### config.mk
export PLATFORM = ihp-sg13g2
export DESIGN_NAME = tdm_demux4
export DESIGN_NICKNAME = d
export VERILOG_FILES = /design/src/rtl/tdm_demux4.sv
export SDC_FILE = /design/constraint.sdc
export NUM_CORES = 1
export LEC_CHECK = 0
export ABC_AREA = 1
export CORE_AREA = 20 20 83 86
export DETAILED_ROUTE_END_ITERATION = 6
export DIE_AREA = 0 0 103 106
export DONT_BUFFER_PORTS = 1
export PLACE_DENSITY = 0.43
export SLEW_MARGIN = 10
export SYNTH_ARGS = -nofsm -noshare
export SYNTH_HDL_FRONTEND = slang
export SYNTH_SLANG_ARGS = --single-unit
### constraint.sdc
create_clock -name clk -period 0.92 [get_ports clk]
set_clock_uncertainty 0.05 [all_clocks]
set_input_delay 0.092 -clock clk [delete_from_list [all_inputs] [get_ports clk]]
set_output_delay 0.092 -clock clk [all_outputs]
set_load 0.01 [all_outputs]
### src/rtl/tdm_demux4.sv
// ---------------------------------------------------------------------------
// tdm_demux4
//
// Purpose:
//   Receive end of a 4-slot round-robin TDM stream. Incoming beats are
//   aligned to a frame-sync marker that flags slot 0. Each accepted beat is
//   steered into one of four registered channel outputs. Each channel has a
//   one-cycle write strobe. The block also raises one-cycle frame-done and
//   sync-error pulses.
//
// Ports:
//   clk         in   1      system clock, rising-edge active
//   rst_n       in   1      asynchronous, active-low reset
//   din         in   WIDTH  multiplexed data beat
//   din_valid   in   1      din carries a beat this cycle
//   sync        in   1      with din_valid, marks the beat as slot 0
//   q0..q3      out  WIDTH  registered channel data, held until next write
//   q_valid     out  4      one-hot write strobe, bit k = qk written
//   slot        out  2      slot index expected for the next accepted beat
//   locked      out  1      1 while aligned to a frame
//   frame_done  out  1      pulse when slot 3 of a locked frame is written
//   sync_err    out  1      pulse on a framing violation
// ---------------------------------------------------------------------------
module tdm_demux4 #(
    parameter int WIDTH = 1
) (
    input  logic             clk,
    input  logic             rst_n,
    input  logic [WIDTH-1:0] din,
    input  logic             din_valid,
    input  logic             sync,
    output logic [WIDTH-1:0] q0,
    output logic [WIDTH-1:0] q1,
    output logic [WIDTH-1:0] q2,
    output logic [WIDTH-1:0] q3,
    output logic [3:0]       q_valid,
    output logic [1:0]       slot,
    output logic             locked,
    output logic             frame_done,
    output logic             sync_err
);

    typedef enum logic {
        HUNT   = 1'b0,
        LOCKED = 1'b1
    } state_t;

    state_t           state_q, state_d;
    logic [1:0]       slot_q, slot_d;
    logic [WIDTH-1:0] q0_q, q0_d;
    logic [WIDTH-1:0] q1_q, q1_d;
    logic [WIDTH-1:0] q2_q, q2_d;
    logic [WIDTH-1:0] q3_q, q3_d;
    logic [3:0]       q_valid_q, q_valid_d;
    logic             frame_done_q, frame_done_d;
    logic             sync_err_q, sync_err_d;

    // Next-state logic. Channels, slot and state hold by default. The
    // strobes and the error and done flags default to 0 so that they are
    // only ever single-cycle pulses.
    always_comb begin
        state_d      = state_q;
        slot_d       = slot_q;
        q0_d         = q0_q;
        q1_d         = q1_q;
        q2_d         = q2_q;
        q3_d         = q3_q;
        q_valid_d    = 4'b0000;
        frame_done_d = 1'b0;
        sync_err_d   = 1'b0;

        if (din_valid) begin
            unique case (state_q)
                HUNT: begin
                    // Non-sync beats are dropped silently while searching.
                    if (sync) begin
                        q0_d      = din;
                        q_valid_d = 4'b0001;
                        slot_d    = 2'd1;
                        state_d   = LOCKED;
                    end
                end

                LOCKED: begin
                    if (slot_q == 2'd0) begin
                        if (sync) begin
                            q0_d      = din;
                            q_valid_d = 4'b0001;
                            slot_d    = 2'd1;
                        end else begin
                            // A missing sync means alignment is lost.
                            // Drop the beat and search again.
                            sync_err_d = 1'b1;
                            state_d    = HUNT;
                            slot_d     = 2'd0;
                        end
                    end else if (sync) begin
                        // An early sync abandons the partial frame. It
                        // restarts at slot 0 without dropping lock.
                        sync_err_d = 1'b1;
                        q0_d       = din;
                        q_valid_d  = 4'b0001;
                        slot_d     = 2'd1;
                    end else begin
                        // Slot 0 can only be entered on a sync beat, so
                        // reaching slot 3 here means the frame was in order.
                        unique case (slot_q)
                            2'd1: q1_d = din;
                            2'd2: q2_d = din;
                            2'd3: begin
                                q3_d         = din;
                                frame_done_d = 1'b1;
                            end
                            default: ;
                        endcase
                        q_valid_d[slot_q] = 1'b1;
                        slot_d            = slot_q + 2'd1;
                    end
                end

                default: begin
                    state_d = HUNT;
                    slot_d  = 2'd0;
                end
            endcase
        end
    end

    // State and output registers. Reset clears everything immediately, so
    // no data from a frame that was interrupted survives the reset.
    always_ff @(posedge clk or negedge rst_n) begin
        if (!rst_n) begin
            state_q      <= HUNT;
            slot_q       <= 2'd0;
            q0_q         <= '0;
            q1_q         <= '0;
            q2_q         <= '0;
            q3_q         <= '0;
            q_valid_q    <= 4'b0000;
            frame_done_q <= 1'b0;
            sync_err_q   <= 1'b0;
        end else begin
            state_q      <= state_d;
            slot_q       <= slot_d;
            q0_q         <= q0_d;
            q1_q         <= q1_d;
            q2_q         <= q2_d;
            q3_q         <= q3_d;
            q_valid_q    <= q_valid_d;
            frame_done_q <= frame_done_d;
            sync_err_q   <= sync_err_d;
        end
    end

    assign q0         = q0_q;
    assign q1         = q1_q;
    assign q2         = q2_q;
    assign q3         = q3_q;
    assign q_valid    = q_valid_q;
    assign slot       = slot_q;
    assign locked     = (state_q == LOCKED);
    assign frame_done = frame_done_q;
    assign sync_err   = sync_err_q;

endmodule

# --- After elaboration in Yosys (flattened, before gate mapping) ---
# Cells that the tools add are included.
classes:
  magnitude_cmp: 2
  addsub: 1
  reduce_logical: 7
  n_mux: 25
  div_mod_pow: 0
  n_mul: 0
  shifts: 0
  eq_ne: 4
  n_bitwise: 3
ops:
  columns: ["cell", "n"]
  rows:
  - ["two-way mux 1 bit", 15]
  - ["AND reduction 5 bit", 3]
  - ["two-way mux 4 bit", 3]
  - ["one-hot mux 4 bit (2 select lines)", 1]
  - ["two-way mux 2 bit", 3]
  - ["equality test 2 bit, second input constant", 2]
  - ["one-hot mux 2 bit (2 select lines)", 1]
  - ["AND reduction 2 bit", 2]
  - ["< comparator 2 x 3 -> 1 bit, second input constant", 1]
  - ["inverter 1 bit", 3]
  - ["adder 2 x 1 -> 2 bit, second input constant", 1]
  - ["demux 1 bit (select 2 bit)", 1]
  - ["equality test 2 x 1 -> 1 bit, second input constant", 1]
  - ["greater-or-equal comparator 2 x 1 -> 1 bit, second input constant", 1]
  - ["logical NOT 2 bit", 1]
  - ["inequality test 2 bit, second input constant", 1]
  - ["one-hot mux 1 bit (2 select lines)", 1]
  - ["logical AND 1 bit", 1]
totals:
  in_bits: 5
  mem_count: 0
  latchBits: 0
  rom_bits: 0
  register_bits: 13
  ram_bits: 0

# --- Logic depth before layout (Yosys ltp) ---
# Gate-level depths: netlist of the first run.
depth:
  depth_word: 8
  depth_mapped: 6
  depth_no_buf: 6

# --- Worst setup path before layout of the first run ---
# OpenSTA, ideal clock, no wires.
synth_timing:
  path_type: "reg-to-reg"
  from: "reg state_q, in the netlist locked"
  to: "reg q1_q, in the netlist q1"
  setup_ns: 0.119
  stages_incl_launch_ff: 6
  path_buffers: 0
  required_time_ns: 0.751
  synth_period_minus_slack_ns: 0.734
  slack_ns: 0.186
  t_arrival_ns: 0.564
  cell_sequence: "dfrbpq_1 > nand2_2 > nor2_2 > nand2_1 > nand2_1 > nand2_1"
synth_between:
  elab_chain_len: 1
synth_rtl:
  columns: ["item", "line_no", "text"]
  rows:
  - ["start, declared", "48", "state_t state_q, state_d;"]
  - ["start signal, assigned", "143", "state_q <= state_d;"]
  - ["AND reduction 5 bit (no source line)", null, null]
  - ["end signal, assigned", "146", "q1_q <= q1_d;"]
  - ["end, declared", "51", "logic [WIDTH-1:0] q1_q, q1_d;"]
# Every way passes these cells.
# A chain may end at the register's enable or synchronous reset.

# --- Worst setup path in the final report of the first run ---
layout_timing:
  from: "in din_valid"
  to: "reg q2_q, in the netlist q2"
layout_between:
  elab_chain_len: 1
layout_rtl:
  columns: ["item", "line_no", "text"]
  rows:
  - ["start, declared", "30", "input logic din_valid,"]
  - ["AND reduction 5 bit (no source line)", null, null]
  - ["end signal, assigned", "147", "q2_q <= q2_d;"]
  - ["end, declared", "52", "logic [WIDTH-1:0] q2_q, q2_d;"]
# Every way passes these cells.

==> metrics.cfg, run 1 <==
[grt]
gr-total-overflow=0
grt_first_pass_wirelength_um=2270
antenna_found_initial=0
grt_start_max_net_pins=13
grtUsageTotal_pct=2.13
grt_pass1_vias=368

[synthesis]
yosys-top-cells-area=dfrbpq_1 64%, nand2_1 13%, inv_1 4.8%
synth.ff_latch_count=12
yosysMostFrequentCell=nand2_1
synth_area_um2=914
ys_seq_area_share_pct=64.3
synth_area_per_cell_um2=17.3
syn_nets=58
synthTopCellsByCount=17 x nand2_1, 12 x dfrbpq_1, 8 x inv_1
yosysUniqueCellTypes=13
yosys_most_used_dff=dfrbpq_1
yosysWarnings=1
yosysTopAreaCell=dfrbpq_1
yosysTopAreaCellShare_pct=64.3
syn_inst=53

[timing]
layout_setup_ws_ns=0.0949
rsz0062_at_grt=no
setup_tns_ns=0
hold_viol=0
slew_violations=0
fin_crit_ns=0.825
whs_ns=0.0178
max_slew_margin_pct=90.4
fmaxAchievable_mhz=1210
fin_crit_sh_pct=89.7
max_slew.worst_pin.slew_ns=0.239
drv_fanout=0
setup_viol_count_final=0

[route]
dr.pass1.iters=3
drt-metal2-wl_um=787
dr_wl_metal3_um=792
wirelength_um=1600
drt-initial-drc-count=10
post_drt_wl_per_cell_um=25.3
viasPerCell=5.52
antenna_left=0
top_layer=Metal4
drc=0
vias=348
wl_metal4_um=15

[min_path]
worstHoldPathType=in -> reg
hold_depth=2
hold_start=sync
hold_end=q_valid[0]

[power]
p_int_mw=1.04
p_clk_share_pct=12.2
switchingPower_mw=0.311
ir_drop_mv=27.1
power_frac_seq_pct=73.2
power.leakage_nw=174
p_per_area_mw_per_mm2=1300
sw_frac_of_total_pct=23.0
p_comb_share_pct=14.6

[finish]
syn_to_final_growth_pct=13.5
drive_gt1_share_pct=7.94
fin_nets=70
fin_util_pct=27.5
final_area_mm2=0.00104
diodes=0

[clock_tree]
cts.root.buffer_cell=buf_2
cts_tree=built
cts_setup_buffers=0
htree_num_levels=1
clk_pin_slew_ns=0.07
clock_latency_ns=0.16
cts_buffers=3
clock-sinks=12
cts.path.max_buffers=2

[status]
status=complete, no violations

[critical_path]
start_kind=input port
critical_path.max_fanout=7
max_stage_delay_ns=0.36
r2r-end=locked
path_cells=dlygate4sd3_1, nand2_2, nor2_2, nand2_1, nand2_1, nand2_1
slowest_stage=dlygate4sd3_1
cp_common_cell=nand2_1
worstSetupEndpointType=flop
crit_family=simple AND/OR/NAND/NOR gates
r2r_cells=3
critical_path_required_ns=0.93
path_buf_inv=1
rrSetupSlack_ns=0.15
critPathKind=in -> reg
regToRegStartpoint=slot[1]
crit_arrival_ns=0.83

[floorplanning]
core_area_mm2=0.00377
nWellTaps=0
die_h_um=106
ioPinCount=18
fp.dieW_um=103
rows=16
die_area_mm2=0.0109
start_util_pct=24.2

[placed_design]
dpl_cell_area_um2=914
dp_hpwl_um=1220
port_buffers=0
place_congestion=0.489
place_ws_ns=0.155

[job]
cap_violations=0

## layout make-up
cell class                 count  area [um^2]
inverter                       8         43.5
timing repair buffer           8          103
sequential                    12          588
multi-input combinational     32          276
fill                         265         2740
clock buffer                   3         27.2
## worst reg2reg max path: stages (launching register included)
cell	delay, ns
dfrbpq_1	0.26
nor2_1	0.16
nand2_1	0.08
a21o_1	0.11
## registers in the layout, indices dropped and copies added, names as in the netlist
register  cells
q_valid       4
q0            1
q1            1
q3            1
locked        1
q2            1
sync_err      1
slot          2
## per-layer routing
| metal | up-vias | track usage, % |
|---|---|---|
| Metal4 | 0 | 0 |
| Metal5 | - | 0 |
| Metal1 | 194 | - |
| Metal3 | 2 | 3.82 |
| Metal2 | 152 | 4.83 |
## kinds of logic after synthesis
logic type,count (synthesis),share of synthesized area (%)
multiplexers,1,1.98
buffers and inverters,9,5.56
AND/OR/NAND/NOR,27,23.0
flip-flops,12,64.3
XOR/XNOR,1,1.59
AO/OA/AOI/OAI,3,3.57
## power by group through the flow
stage	combinational (mW)	clock, mW	sequential [mW]
global placement	0.174	0	1.02
finish	0.197	0.165	0.989
global route	0.225	0.190	1.01
CTS	0.193	0.175	1.00
detailed placement	0.174	0	1.02
floorplan	0.134	0	0.986
## how the worst max path moves through the flow
stage | slack, ns | depth (start not counted) | to | start
5_1_grt | 0.05 | 5 | q3 | slot[1]
4_1_cts | 0.1 | 6 | q3 | din_valid
2_1_floorplan | 0.19 | 5 | q1 | locked
3_5_place_dp | 0.16 | 3 | locked | slot[1]
3_3_place_gp | 0.16 | 3 | locked | slot[1]
6_report | 0.09 | 6 | q2 | din_valid
## through the flow
stage               total power [mW]  instances
floorplan                       1.12         53
global placement                1.19         53
detailed placement              1.19         53
CTS                             1.37         60
global route                    1.42         63
finish                          1.35         63
## layout by cell type (no fill, tap or decap), drive strengths merged
cell type	Yosys	layout
dfrbpq	12	12
a22oi	1	1
nor2	5	5
dlygate4sd3	0	5
nand3	4	4
buf	1	6
o21ai	1	1
mux2	1	1
nand2	18	18
a21o	1	1
inv	8	8
xnor2	1	1
## repair_timing
action / in CTS / in global routing
endpoints found under the hold margin: 17 / 1
hold buffers: 4 / 1
resized for setup: 0 / 0
Power figures use the tool's default switching activity.
==> inputs of run 2 (changes only) <==
--- a/config.mk
+++ b/config.mk
@@ -10,7 +10,7 @@
 export DETAILED_ROUTE_END_ITERATION = 6
 export DIE_AREA = 0 0 103 106
 export DONT_BUFFER_PORTS = 1
-export PLACE_DENSITY = 0.43
+export PLACE_DENSITY = 0.42
 export SLEW_MARGIN = 10
 export SYNTH_ARGS = -nofsm -noshare
 export SYNTH_HDL_FRONTEND = slang
==> run 2 against run 1 <==
  * Power hardly changed
  * Global-route usage is 0.077 points higher
  * Fmax is 0.63% lower
  * Sequential share of layout area is 0.88 points lower
  * Cell count is 1.6% higher
  * Combinational power is 3% higher
  * Die area stayed put
  * Clock power hardly changed
  * Non-clock buffer count is 1 higher
  * First-iteration DRC count grew to 6.1 times the previous value
  * Flip-flop and latch count stayed put
  * Routed wire length is 3.2% higher
  * Largest cell class unchanged
  * Highest routed layer unchanged
==> metrics.cfg, run 2 (synthesis results as in run 1) <==
[timing]
layout_setup_ws_ns=0.0898
max_slew_margin_pct=91.0
rsz0062_at_grt=no
drv_fanout=0
fin_crit_ns=0.830
slew_violations=0
setup_viol_count_final=0
hold_viol=0
setup_tns_ns=0
fin_crit_sh_pct=90.2
max_slew.worst_pin.slew_ns=0.225
fmaxAchievable_mhz=1200

[placed_design]
dp_hpwl_um=1230
place_congestion=0.464
port_buffers=0
place_ws_ns=0.147

[min_path]
hold_start=din_valid
hold_end=slot[0]
worstHoldPathType=in -> reg
hold_depth=2

[clock_tree]
cts_buffers=3
cts.root.buffer_cell=buf_2
clock_latency_ns=0.16
clk_pin_slew_ns=0.06
cts_setup_buffers=0
cts.path.max_buffers=2
cts_tree=built
cts_resized=0
clock-sinks=12
htree_num_levels=1
holdBufCountCts=4

[grt]
grt_start_max_net_pins=13
use_metal3_pct=3.16
grt_first_pass_wirelength_um=2440
antenna_found_initial=0
gr-total-overflow=0
gr-usage-metal4_pct=0
use_metal2_pct=6.11
top_usage_layer=Metal2
grtUsageTotal_pct=2.21
grt_pass1_vias=348

[floorplanning]
ioPinCount=18
nWellTaps=0
rows=16
fp.dieW_um=103
start_util_pct=24.2
core_area_mm2=0.00377
die_h_um=106
die_area_mm2=0.0109

[finish]
fin_util_pct=27.9
layout_commonest_cell=nand2_1
diodes=0
fillers=257
largest_reg_flops=4
drive_gt1_share_pct=7.81
fin_nets=71
syn_to_final_growth_pct=15.3
final_cell_mix=17 x nand2_1, 12 x dfrbpq_1, 8 x inv_1

[status]
status=complete, no violations

[critical_path]
critical_path_required_ns=0.93
crit_arrival_ns=0.84
r2r_cells=3
cp_num_cells=6
worstSetupEndpointType=flop
r2r-end=locked
critPathKind=in -> reg
critical_path.max_fanout=7
slowest_stage=dlygate4sd3_1
max_stage_delay_ns=0.36
regToRegStartpoint=slot[1]
path_cells=dlygate4sd3_1, nand2_2, nor2_2, nand2_1, nand2_1, nand2_1
path_buf_inv=1
start_kind=input port
crit_family=simple AND/OR/NAND/NOR gates
cp_common_cell=nand2_1
rrSetupSlack_ns=0.15

[route]
drt-initial-drc-count=61
wirelength_um=1650
post_drt_wl_per_cell_um=25.7
dr.pass1.iters=4
antenna_left=0
viasPerCell=5.53
drc=0
vias=354

[power]
p_per_area_mw_per_mm2=1280
ir_drop_mv=2.06
power.leakage_nw=174

[job]
cap_violations=0

## run 2: worst register-to-register path: stages, from the launching register on
cell,delay (ns)
dfrbpq_1,0.25
nor2_1,0.17
nand2_1,0.08
a21o_1,0.11
## run 2: how the worst max path moves through the flow
| stage | slack (ns) | endpoint | start |
|---|---|---|---|
| finish | 0.09 | q2 | din_valid |
| global route | 0.02 | q3 | din_valid |
| CTS | 0.09 | q2 | din_valid |
| detailed placement | 0.15 | locked | slot[1] |
| global placement | 0.14 | locked | slot[1] |
| floorplan | 0.19 | q1 | locked |
## run 2: metrics by stage
step	cells	power [mW]	hold WS (ns)	area, um^2
4_1_cts	60	1.37	0.00507	1010
2_1_floorplan	53	1.12	0.139	914
3_3_place_gp	53	1.19	0.145	914
6_report	64	1.35	0.0279	1050
3_5_place_dp	53	1.19	0.145	914
5_1_grt	64	1.43	0.0236	1050
## run 2: layout make-up
class                      instances  area [um^2]  area share, %
clock buffer                       3         27.2           2.58
inverter                           8         43.5           4.13
multi-input combinational         32          276           26.2
sequential                        12          588           55.8
timing repair buffer               9          120           11.4
## run 2: power by group
group          internal [mW]  switching [mW]
Clock                 0.0652          0.0978
Combinational         0.0868           0.115
Sequential             0.890          0.0960
Total                   1.04           0.309
## run 2: layer usage
layer   wire [um]  vias up
Metal5          0        -
Metal4         11        0
Metal3        635        4
Metal2        999      157
Metal1          -      193
==> inputs of run 3 (changes only) <==
==> constraint.sdc (replaced) <==
create_clock -name clk -period 0.95 [get_ports clk]
set_clock_uncertainty 0.05 [all_clocks]
set_input_delay 0.095 -clock clk [delete_from_list [all_inputs] [get_ports clk]]
set_output_delay 0.095 -clock clk [all_outputs]
set_load 0.01 [all_outputs]
==> run 3 against run 2 <==
  * Worst hold slack got worse by 0.020 ns
  * Sequential share of layout area increased by 1.8 points
  * Largest cell class unchanged
  * Die area unchanged
  * Non-clock buffer count decreased by 2
==> metrics.cfg, run 3 (synthesis results as in run 1) <==
[route]
dr.pass1.iters=3
viasPerCell=5.63
drt-metal2-wl_um=948
top_layer=Metal3
wl_metal4_um=0
dr_wl_metal3_um=614
drc=0
wirelength_um=1560
post_drt_wl_per_cell_um=25.2
drt-initial-drc-count=11
antenna_left=0
vias=349

[floorplanning]
start_util_pct=24.2
core_area_mm2=0.00377
rows=16
fp.dieW_um=103
die_area_mm2=0.0109
die_h_um=106
nWellTaps=0
ioPinCount=18

[timing]
slew_violations=0
max_slew.worst_pin.slew_ns=0.219
hold_viol=0
fin_crit_ns=0.830
fmaxAchievable_mhz=1210
setup_viol_count_final=0
drv_fanout=0
rsz0062_at_grt=no
setup_tns_ns=0
max_slew_margin_pct=91.3
fin_crit_sh_pct=87.4

[placed_design]
place_congestion=0.463
port_buffers=0
dpl_cell_area_um2=914
dp_hpwl_um=1240

[critical_path]
critical_path.max_fanout=7
path_buf_inv=1
crit_family=simple AND/OR/NAND/NOR gates
r2r-end=locked
max_stage_delay_ns=0.36
critical_path_required_ns=0.96
critPathKind=in -> reg
regToRegStartpoint=slot[1]
r2r_cells=3
crit_arrival_ns=0.84
path_cells=dlygate4sd3_1, nand2_2, nor2_2, nand2_1, nand2_1, nand2_1
start_kind=input port
slowest_stage=dlygate4sd3_1
rrSetupSlack_ns=0.18
worstSetupEndpointType=flop
cp_common_cell=nand2_1

[power]
ir_drop_mv=2.96
power.leakage_nw=174
p_per_area_mw_per_mm2=1280

[clock_tree]
cts_setup_buffers=0
cts.path.max_buffers=2
clock_latency_ns=0.17
htree_num_levels=1
cts.root.buffer_cell=buf_2
holdBufCountCts=4
clock-sinks=12
cts_tree=built
clk_pin_slew_ns=0.07
cts_buffers=3
cts_resized=0

[finish]
largest_reg_flops=4
final_cell_mix=17 x nand2_1, 12 x dfrbpq_1, 8 x inv_1
fin_util_pct=27.1
layout_commonest_cell=nand2_1
final_area_mm2=0.00102
drive_gt1_share_pct=8.06
fin_nets=69
syn_to_final_growth_pct=11.7
diodes=0

[min_path]
hold_start=sync
hold_end=q_valid[0]
worstHoldPathType=in -> reg
hold_depth=2

[grt]
grtUsageTotal_pct=2.23
grt_pass1_vias=335
antenna_found_initial=0
gr-total-overflow=0
grt_first_pass_wirelength_um=2430
grt_start_max_net_pins=13

[status]
status=complete, no violations

[job]
cap_violations=0

-- run 3: metal layers --
layer   vias to the layer above  GRT usage [%]
Metal5                        -              0
Metal4                        0              0
Metal3                        0           2.96
Metal2                      160           6.53
Metal1                      189              -
-- run 3: area by class of cell --
type / instances / area (um^2)
fillers: 268 / 2750
flip-flops and latches: 12 / 588
multi-input cells: 32 / 276
repair buffers: 7 / 87.1
inverters: 8 / 43.5
clock buffers: 3 / 27.2
-- run 3: power breakdown --
part	switching, mW	internal [mW]	total (mW)
logic	0.110	0.0797	0.189
registers	0.0944	0.862	0.956
clock network	0.0996	0.0633	0.163
total	0.304	1.00	1.31
-- run 3: worst max-delay path by stage --
stage | cells after the start | start | end
2_1_floorplan | 5 | locked | q1
3_3_place_gp | 3 | slot[1] | locked
3_5_place_dp | 3 | slot[1] | locked
4_1_cts | 6 | din_valid | q3
5_1_grt | 6 | din_valid | q3
6_report | 6 | din_valid | q2
-- run 3: per-stage QoR --
stage | hold WS (ns) | setup slack (ns) | cells | power (mW)
2_1_floorplan | 0.142 | 0.216 | 53 | 1.08
4_1_cts | 0.00963 | 0.126 | 60 | 1.33
5_1_grt | 0.0135 | 0.0534 | 62 | 1.38
6_report | 0.00794 | 0.120 | 62 | 1.31
3_5_place_dp | 0.147 | 0.174 | 53 | 1.15
3_3_place_gp | 0.148 | 0.165 | 53 | 1.15
